`src/rtl/fp32_div_sqrt_issuer.sv`:
```
// Issue-side sequencer for the iterative FP32 divide/sqrt unit: pending queue, req/finished handshake,
// result register with valid/ready, flush draining. Define FP_DIVSQRT_ISSUE_QUEUE_EN for a 2-deep queue.
module fp32_div_sqrt_issuer #(
  parameter int TAG_W = 4
) (
  input  logic             clk,
  input  logic             rst,
  input  logic             issue_valid,
  output logic             issue_ready,
  input  logic [31:0]      issue_lhs,
  input  logic [31:0]      issue_rhs,
  input  logic             issue_is_divide,
  input  logic [2:0]       issue_round_mode,
  input  logic [TAG_W-1:0] issue_tag,
  input  logic             flush,
  output logic [31:0]      unit_lhs,
  output logic [31:0]      unit_rhs,
  output logic             unit_is_divide,
  output logic [2:0]       unit_round_mode,
  output logic             unit_req,
  input  logic [31:0]      unit_result,
  input  logic [4:0]       unit_fflags,
  input  logic             unit_finished,
  output logic             res_valid,
  input  logic             res_ready,
  output logic [31:0]      res_data,
  output logic [4:0]       res_fflags,
  output logic [TAG_W-1:0] res_tag,
  output logic [1:0]       dbg_state
);

`ifdef FP_DIVSQRT_ISSUE_QUEUE_EN
  localparam int Q = 2;
`else
  localparam int Q = 1;
`endif
  localparam int PW = (Q > 1) ? $clog2(Q) : 1;
  localparam int QA = 1 << PW;

  typedef enum logic [1:0] {S_INIT, S_IDLE, S_BUSY, S_DRAIN} state_e;

  state_e           state_q;
  logic [31:0]      q_lhs_q  [QA];
  logic [31:0]      q_rhs_q  [QA];
  logic             q_div_q  [QA];
  logic [2:0]       q_rm_q   [QA];
  logic [TAG_W-1:0] q_tag_q  [QA];
  logic [PW-1:0]    rd_ptr_q, rd_ptr_d, wr_ptr_q, wr_ptr_d;
  logic [1:0]       count_q, count_d;
  logic [TAG_W-1:0] inflight_tag_q;
  logic             res_valid_q;
  logic [31:0]      res_data_q;
  logic [4:0]       res_fflags_q;
  logic [TAG_W-1:0] res_tag_q;

  logic head_valid, full, res_free, push, capture;

  function automatic logic [PW-1:0] ptr_inc(input logic [PW-1:0] p);
    return (p == PW'(Q - 1)) ? '0 : p + 1'b1;
  endfunction

  assign head_valid = (count_q != 2'd0);
  assign full       = (count_q == 2'(Q));
  assign res_free   = !res_valid_q || res_ready;
`ifdef FP_DIVSQRT_ISSUE_QUEUE_EN
  assign issue_ready = !flush && !full && (state_q != S_INIT) && (state_q != S_DRAIN);
`else
  assign issue_ready = !flush && !full && (state_q == S_IDLE);
`endif
  assign push = issue_valid && issue_ready;
  // A finished result can only be taken when the output register frees up this cycle.
  assign capture = (state_q == S_BUSY) && !flush && unit_finished && res_free;

  always_comb begin
    unit_req = 1'b0;
    case (state_q)
      S_IDLE:  unit_req = head_valid && unit_finished && !flush;
      S_BUSY:  unit_req = capture && head_valid;
      default: unit_req = 1'b0;
    endcase
  end

  always_comb begin
    rd_ptr_d = unit_req ? ptr_inc(rd_ptr_q) : rd_ptr_q;
    wr_ptr_d = push ? ptr_inc(wr_ptr_q) : wr_ptr_q;
    count_d  = count_q + {1'b0, push} - {1'b0, unit_req};
    if (flush) begin
      rd_ptr_d = '0;
      wr_ptr_d = '0;
      count_d  = 2'd0;
    end
  end

  always_ff @(posedge clk) begin
    if (push) begin
      q_lhs_q[wr_ptr_q] <= issue_lhs;
      q_rhs_q[wr_ptr_q] <= issue_rhs;
      q_div_q[wr_ptr_q] <= issue_is_divide;
      q_rm_q[wr_ptr_q]  <= issue_round_mode;
      q_tag_q[wr_ptr_q] <= issue_tag;
    end
  end

  always_ff @(posedge clk) begin
    if (rst) begin
      state_q        <= S_INIT;
      rd_ptr_q       <= '0;
      wr_ptr_q       <= '0;
      count_q        <= 2'd0;
      inflight_tag_q <= '0;
      res_valid_q    <= 1'b0;
      res_data_q     <= '0;
      res_fflags_q   <= '0;
      res_tag_q      <= '0;
    end else begin
      rd_ptr_q <= rd_ptr_d;
      wr_ptr_q <= wr_ptr_d;
      count_q  <= count_d;
      if (unit_req) inflight_tag_q <= q_tag_q[rd_ptr_q];
      if (flush) begin
        res_valid_q <= 1'b0;
      end else if (capture) begin
        res_valid_q  <= 1'b1;
        res_data_q   <= unit_result;
        res_fflags_q <= unit_fflags;
        res_tag_q    <= inflight_tag_q;
      end else if (res_ready) begin
        res_valid_q <= 1'b0;
      end
      case (state_q)
        S_INIT:  if (unit_finished) state_q <= S_IDLE;
        S_IDLE:  if (unit_req) state_q <= S_BUSY;
        S_BUSY: begin
          // The unit cannot be aborted, so a flush must wait out the current operation.
          if (flush) state_q <= S_DRAIN;
          else if (capture && !unit_req) state_q <= S_IDLE;
        end
        S_DRAIN: if (unit_finished) state_q <= S_IDLE;
        default: state_q <= S_INIT;
      endcase
    end
  end

  assign unit_lhs        = q_lhs_q[rd_ptr_q];
  assign unit_rhs        = q_rhs_q[rd_ptr_q];
  assign unit_is_divide  = q_div_q[rd_ptr_q];
  assign unit_round_mode = q_rm_q[rd_ptr_q];
  assign res_valid       = res_valid_q;
  assign res_data        = res_data_q;
  assign res_fflags      = res_fflags_q;
  assign res_tag         = res_tag_q;
  assign dbg_state       = state_q;

endmodule

```
`config.mk`:
```
export PLATFORM = asap7
export DESIGN_NAME = fp32_div_sqrt_issuer
export DESIGN_NICKNAME = d
export VERILOG_FILES = /design/src/rtl/fp32_div_sqrt_issuer.sv
export SDC_FILE = /design/constraint.sdc
export NUM_CORES = 1
export LEC_CHECK = 0
export ABC_AREA = 1
export BUFFER_PORTS_ARGS = -buffer_cell BUFx2_ASAP7_75t_R
export CAP_MARGIN = 0
export CORE_MARGIN = 1
export CORE_UTILIZATION = 40
export CORNER = TC
export DETAILED_ROUTE_END_ITERATION = 10
export PLACE_DENSITY = 0.71
export SLEW_MARGIN = 25
export SYNTH_ARGS = -nofsm -noshare
export SYNTH_HDL_FRONTEND = slang
export SYNTH_SLANG_ARGS = --single-unit
```
`constraint.sdc`:
```
# times in ps, capacitances in fF
create_clock -name clk -period 280 [get_ports clk]
set_input_delay 14 -clock clk [delete_from_list [all_inputs] [get_ports clk]]
set_output_delay 14 -clock clk [all_outputs]
set_load 1 [all_outputs]
```
==> qor.csv, run 1 <==
metric,value,unit
outcome,completed,
drt-total-wl,2130,um
num_rows,48,
vias_per_cell,5.69,
grt_usage,9.65,%
clkLatencyLatePin,82,ps
cp-start-kind,flip-flop,
dp_slack,7.20,ps
critPathKind,flip-flop to flip-flop,
synth.ff_latch_count,122,
final-hold-violation-count,0,
dr.pass1.iters,4,
die-area,234,sq um
fin_tns_setup,0,ps
worst_slew_pin_slew,114,ps
ir_drop,7.11,mV
cts_root_buffer,BUFx4,
htree_levels,4,
clk_pin_slew,14,ps
slew_violations,0,
grt_pass1_vias,6311,
grt_first_pass_wirelength,2860,um
die_w,15.3,um
syn_inst,547,
synth_nets,662,
crit_chain,"BUFx3, NAND2x2, NOR2x2, NAND3x2, INVx3, BUFx3, AO21x2, BUFx2",
end_kind,flip-flop,
dp_hpwl,1230,um
final_cell_area,120,sq um
cts_sinks,122,
ios,229,
hp-class,primary input to flip-flop,
n_antenna_cell,0,
drtAntennaViolNets,0,
synth_top_cell_by_area,DFFHQNx1,
maxSlewHeadroom,64.4,%
core,171,sq um
max_freq,3670,MHz
drtIter0Drc,109,
synth_seq_area_share,50.3,%
power_density,21500,mW/mm^2
nets,1226,
cts_tree,done,
path_common_cell,BUFx3,
yosysWarnings,6,
dieHeight,15.3,um
cp.arrival,349,ps
fin_util,70.1,%
dpl_cell_area,88.8,sq um
power.leakage,115,nW
synthTopCellsByArea,"DFFHQNx1, OA21x2, AO21x1",
netlist.area_leader.share,50.3,%
syn_to_final_growth,70.0,%
maxCapViolCount,0,
drive_above_1_share,68.7,%
required,356,ps
synth_most_common_cell,DFFHQNx1,
layout_setup_ws,7.54,ps
async_reset_ff_share,0,%
fillCellCount,744,
portBuffers,228,
clock_path_buffers,2,
period_needed,272,ps
synth.avg_cell_area,0.129,sq um
gp_congestion,0.574,
max_stage_delay,58,ps
ys_top_cells_by_count,"DFFHQNx1, INVx1, AO21x1",
worstPathMaxFanout,32,
grt_max_degree,47,
synth_cell_types,24,
period_share,97.3,%
cts_buffers,17,
skew,4.00,ps
initial_core_util,41.3,%
drc_errors,0,
wire_per_inst,1.74,um
grt_overflow,0,
vias,6944,
critPathSlowestCell,DFFHQNx1,
synth_area,70.7,sq um
setup_viol,0,
rsz0062_at_grt,no,
synth_flop_cell,DFFHQNx1,
hold_slack,3.05,ps
power breakdown:
part	internal, mW	total (mW)	switching (mW)	leakage [nW]
logic	0.599	0.991	0.392	77.4
registers	0.819	0.874	0.0550	27.5
clock network	0.501	0.721	0.220	10.3
total	1.92	2.59	0.667	115
per-layer routing:
metal | vias up | wire, um | global-route usage, %
M7 | - | 2 | 0
M6 | 2 | 1 | 0
M5 | 2 | 131 | 4.68
M4 | 143 | 242 | 5.23
M3 | 484 | 1060 | 19.1
M2 | 3499 | 687 | 18.4
M1 | 2814 | - | -
worst max-delay path, delay by kind of cell (launching register included):
family	cells	cell delay, ps
AO/OA/AOI/OAI	1	39
flip-flops	1	58
AND/OR/NAND/NOR	3	53
buffers and inverters	4	107
layout make-up:
| cell class | instances | area (sq um) | area share (%) |
|---|---|---|---|
| clock buffers | 30 | 6.65 | 5.53 |
| clock inverters | 2 | 0.190 | 0.158 |
| inverters | 121 | 5.45 | 4.53 |
| multi-input cells | 274 | 27.1 | 22.5 |
| flip-flops and latches | 122 | 35.6 | 29.6 |
| well taps | 96 | 2.80 | 2.33 |
| repair buffers | 575 | 42.5 | 35.4 |
worst paths after layout:
check | end | cells after the start | slack [ps] | start
worst min-delay path | res_valid | 5 | 3 | rst
worst min register to register | res_tag[1] | 1 | 52 | inflight_tag_q[1]
worst max register to register | q_rhs_q[0][20] | 8 | 8 | dbg_state[1]
worst max-delay path | q_rhs_q[0][20] | 8 | 8 | dbg_state[1]
cells in the final DEF (no fill, tap or decap), drive strengths merged:
cell type,count
AND2,70
AND3,3
AO21,83
AOI21,12
BUF,605
DFFHQN,122
INV,123
NAND2,7
NAND3,5
NOR2,11
NOR3,2
OA21,75
OAI21,5
OAI22,1
through the flow:
stage	std cells	power (mW)
2_1_floorplan	547	1.39
3_3_place_gp	856	1.62
3_5_place_dp	856	1.63
4_1_cts	1076	2.51
5_1_grt	1220	2.66
6_report	1220	2.59
state kept, by name, indices dropped and copies added, names as in the netlist:
register / cells
q_div_q: 1
q_rhs_q: 32
count_q: 2
dbg_state: 2
res_valid: 1
q_lhs_q: 32
res_data: 32
res_fflags: 5
q_rm_q: 3
q_tag_q: 4
res_tag: 4
inflight_tag_q: 4
logic make-up after synthesis:
logic type      synth area share, %
compound gates                 24.2
simple gates                   13.9
buf+inv                        11.6
flops                          50.3
repair_timing:
action | in CTS | in global routing
endpoints found under the setup margin | 1 | 3
pin swaps | 5 | 1
gates resized for setup | 1 | 2
hold endpoints to repair | 122 | 79
hold buffers | 180 | 141
setup buffers | 9 | 3
gates cloned | 0 | 0
No activity file was read; power rests on OpenSTA's default activity.
==> run 2, diff against run 1 <==
--- a/config.mk
+++ b/config.mk
@@ -12,7 +12,7 @@
 export CORE_UTILIZATION = 40
 export CORNER = TC
 export DETAILED_ROUTE_END_ITERATION = 10
-export PLACE_DENSITY = 0.71
+export PLACE_DENSITY_LB_ADDON = 0.15
 export SLEW_MARGIN = 25
 export SYNTH_ARGS = -nofsm -noshare
 export SYNTH_HDL_FRONTEND = slang
==> run 2 against run 1 <==
Net effect:
- core utilization is 0.64 points lower
- combinational power is 9.6% lower
- die area stayed put
- sequential cell count stayed put
- worst setup slack worse by 11 ps
- cell count is 0.25% lower
- the flow now finishes with violations (negative setup slack)
==> qor.csv, run 2 (same netlist as run 1, synthesis figures left out) <==
metric,value,unit
p_switching,0.623,mW
grt_max_degree,49,
ir_drop,6.35,mV
cp-start-kind,flip-flop,
clk_pin_slew,15,ps
max_freq,3520,MHz
die-area,234,sq um
final_cell_mix,"BUFx2, DFFHQNx1, INVx1",
cts_tree,done,
critPathKind,flip-flop to flip-flop,
power_frac_seq,37.3,%
clkLatencyLatePin,81,ps
initial_core_util,41.3,%
dr.pass1.iters,4,
critPathSlowestCell,DFFHQNx1,
slew_violations,0,
drtIter0Drc,101,
ios,229,
worstRegToRegCells,9,
setup_viol,5,
crit_buf_inv,5,
cts_sinks,122,
reg2reg_slack,-4,ps
p_comb_share,38.3,%
violations,negative setup slack,
period_needed,284,ps
skew,4.28,ps
grt_usage,9.29,%
die_w,15.3,um
htree_levels,4,
wire_per_inst,1.68,um
path_common_cell,INVx5,
hp-class,primary input to flip-flop,
critical_path.top_delay_family,buffers and inverters,
end_kind,flip-flop,
portBuffers,228,
power.leakage,114,nW
drc_errors,0,
n_antenna_cell,0,
clock_path_buffers,2,
power_density,19600,mW/mm^2
dp_hpwl,1230,um
cp.arrival,359,ps
clkPwrFrac,24.4,%
nets,1224,
maxCapViolCount,0,
cts_root_buffer,BUFx4,
wl_m2,662,um
r2r_end,q_rhs_q[0][19],
fin_tns_setup,-13.2,ps
period_share,101,%
drt-total-wl,2040,um
grt_pass1_vias,6209,
syn_to_final_growth,68.4,%
final-hold-violation-count,0,
max_stage_delay,67,ps
hold_start,issue_lhs[13],
reg2reg_from,dbg_state[0],
num_rows,48,
grt_first_pass_wirelength,2780,um
layout_commonest_cell,BUFx2,
switching_share,26.6,%
outcome,finished with violations,
wl_m4,228,um
cts_buffers,17,
layout_setup_ws,-3.75,ps
fin_util,69.5,%
gp_congestion,0.558,
whs_path_depth,5,
vias_per_cell,5.60,
crit_chain,"INVx5, BUFx3, NAND2x2, NOR2x2, NAND3x2, INVx5, BUFx24, AO21x2, BUFx2",
vias,6810,
drive_above_1_share,68.5,%
core,171,sq um
worstHoldEndpoint,q_lhs_q[0][13],
drtAntennaViolNets,0,
dieHeight,15.3,um
maxSlewHeadroom,59.7,%
dr_wl_m3,1030,um
worst_slew_pin_slew,129,ps
worstPathMaxFanout,48,
grt_overflow,0,
power,2.34,mW
required,356,ps
intPower,1.71,mW
run 2: cell count changes in the layout (fill, tap and decap cells not counted), sizes merged:
cell / delta
BUF: -5
INV: +2
run 2: final cells by class:
| cell class | instances | area (sq um) |
|---|---|---|
| clock buffer | 27 | 4.94 |
| clock inverter | 4 | 0.292 |
| fill | 826 | 52.3 |
| inverter | 121 | 5.48 |
| multi-input combinational | 274 | 26.9 |
| sequential | 122 | 35.6 |
| tap | 96 | 2.80 |
| timing repair buffer | 573 | 43.1 |
run 2: stage by stage:
step           worst slack [ps]  area, sq um  cells  hold slack [ps]
2_1_floorplan              2.13         70.7    547             22.2
3_3_place_gp               17.9         89.3    858             38.8
3_5_place_dp               13.8         89.3    858             39.0
4_1_cts                   0.874          108   1072            -32.4
5_1_grt                  -0.470          119   1217           0.0754
6_report                  -3.75          119   1217             4.15
run 2: repair_timing:
item / in CTS / in global routing
endpoints found under the hold margin: 122 / 91
pin swaps: 2 / 3
setup endpoints to repair: 2 / 70
setup buffers: 5 / 6
hold buffers: 179 / 139
gates resized for setup: 0 / 10
run 2: power groups by stage:
stage / combinational (mW) / clock, mW / sequential [mW]
floorplan: 0.506 / 0 / 0.884
global placement: 0.738 / 0 / 0.887
detailed placement: 0.746 / 0 / 0.888
CTS: 0.836 / 0.573 / 0.871
global route: 0.937 / 0.591 / 0.879
finish: 0.896 / 0.569 / 0.872
run 2: how the worst max path moves through the flow:
stage / start / end / slack (ps) / depth (start not counted)
finish: dbg_state[0] / q_rhs_q[0][19] / -4 / 9
floorplan: dbg_state[0] / count_q[0] / 2 / 9
global route: dbg_state[0] / res_valid / -0.5 / 7
detailed placement: dbg_state[0] / q_lhs_q[0][13] / 14 / 8
CTS: dbg_state[0] / issue_ready / 0.9 / 5
global placement: dbg_state[0] / q_lhs_q[0][12] / 18 / 8
run 2: per-layer routing:
layer	track usage (%)	share of wire, %
M7	0	0
M6	0	0
M5	3.83	6.0
M4	4.22	11
M3	19.2	50
M2	18.2	32
run 2: worst min-delay path: cells and delay by family:
family	cells	cell delay, ps
AOI/OAI and AO/OA	1	20
buffers and inverters	4	66
==> run 3, diff against run 2 <==
==> constraint.sdc (replaced) <==
# times in ps, capacitances in fF
create_clock -name clk -period 320 [get_ports clk]
set_input_delay 16 -clock clk [delete_from_list [all_inputs] [get_ports clk]]
set_output_delay 16 -clock clk [all_outputs]
set_load 1 [all_outputs]
==> run 3 against run 2 <==
Net effect:
- the run now ends clean
- worst setup slack improved by 7.9 ps
- worst hold slack improved by 1.4 ps
- final area fell by 3.1%
- critical endpoint is now q_rhs_q[0][21]
- largest cell class unchanged
==> qor.csv, run 3 (same netlist as run 1, synthesis figures left out) <==
metric,value,unit
grt_util_m2,17.5,%
cts_root_buffer,BUFx4,
power,2.11,mW
cts_setup_buffers,0,
ios,229,
max_stage_delay,67,ps
critPathSlowestCell,DFFHQNx1,
use_m3,18.2,%
dieHeight,15.3,um
maxCapViolCount,0,
dr.pass1.iters,3,
worst_slew_pin_slew,125,ps
worstPathMaxFanout,66,
cp-start-kind,flip-flop,
core,171,sq um
cts_buffers,17,
drtAntennaViolNets,0,
num_rows,48,
die_w,15.3,um
skew,4.20,ps
dp_hpwl,1180,um
drt-total-wl,1880,um
period_needed,316,ps
critPathKind,flip-flop to flip-flop,
htree_levels,4,
grt_usage,9.06,%
fin_tns_setup,0,ps
nets,1186,
required,396,ps
drtIter0Drc,64,
power_density,18200,mW/mm^2
vias_per_cell,5.52,
grt_util_m4,4.33,%
ir_drop,5.83,mV
gp_congestion,0.569,
final-hold-violation-count,0,
syn_to_final_growth,63.2,%
reg2reg_slack,4,ps
dr_wl_m3,911,um
n_antenna_cell,0,
drive_above_1_share,67.4,%
layout_setup_ws,4.11,ps
hp-class,primary input to flip-flop,
crit_chain,"INVx5, NAND2x2, NOR2x2, NAND3x2, INVx3, BUFx10, AO21x1, BUFx2",
clkLatencyLatePin,81,ps
outcome,completed,
cp.arrival,392,ps
cts_resized,0,
slew_violations,0,
portBuffers,228,
grt_first_pass_wirelength,2690,um
die-area,234,sq um
rsz0062_at_grt,no,
vias,6500,
dp_slack,46.2,ps
wl_m4,210,um
clk_pin_slew,14,ps
setup_viol,0,
final_cell_mix,"BUFx2, DFFHQNx1, INVx1",
cts_tree,done,
grt_pass1_vias,6073,
layout_commonest_cell,BUFx2,
grt_overflow,0,
grt_max_degree,69,
cts_sinks,122,
initial_core_util,41.3,%
grt.busiest_layer,M3,
max_freq,3170,MHz
drc_errors,0,
wl_m2,632,um
period_share,98.7,%
maxSlewHeadroom,61.0,%
end_kind,flip-flop,
fin_util,67.3,%
power.leakage,108,nW
wire_per_inst,1.60,um
clock_path_buffers,2,
[run 3: cell types whose count changed in the layout (fill, tap and decap cells not counted), sizes merged]
cell and delta:
INV -1, BUF -38
[run 3: worst paths after layout]
kind,startpoint,to,cells past startpoint
hold reg to reg,inflight_tag_q[2],res_tag[2],1
hold / removal,issue_lhs[16],q_lhs_q[0][16],5
setup / recovery,dbg_state[0],q_rhs_q[0][21],8
setup reg to reg,dbg_state[0],q_rhs_q[0][21],8
[run 3: cell type report]
class,count,area (sq um)
multi-input combinational,274,26.9
fill,804,56.0
inverter,121,5.45
tap,96,2.80
timing repair buffer,535,39.3
clock inverter,3,0.248
sequential,122,35.6
clock buffer,27,5.18
[run 3: what timing repair did]
item / in CTS / in global routing
hold endpoints to repair: 122 / 63
endpoints found under the setup margin: 0 / 0
hold buffers: 177 / 123
[run 3: stage by stage]
| step | hold slack, ps | instance area (sq um) | cells |
|---|---|---|---|
| 6_report | 5.51 | 115 | 1178 |
| 5_1_grt | 0.158 | 115 | 1178 |
| 4_1_cts | -46.3 | 106 | 1055 |
| 3_5_place_dp | 41.1 | 88.2 | 848 |
| 3_3_place_gp | 40.8 | 88.2 | 848 |
| 2_1_floorplan | 24.2 | 70.7 | 547 |
[run 3: power by group]
group	switching, mW	internal, mW	total (mW)
sequential	0.0461	0.717	0.763
combinational	0.323	0.506	0.828
clock	0.181	0.334	0.515
[run 3: critical path: cells and delay by family, from the launching register on]
family,cells,cell delay [ps]
buffers and inverters,4,104
flip-flops,1,67
AND/OR/NAND/NOR,3,60
AO/OA/AOI/OAI,1,39
[run 3: per-layer routing]
layer  vias to the layer above  part of all wire [%]
M1                        2732                     -
M3                         410                    48
M4                         132                    11
M2                        3226                    34
M7                           -                     0
M5                           0                   6.7
M6                           0                     0
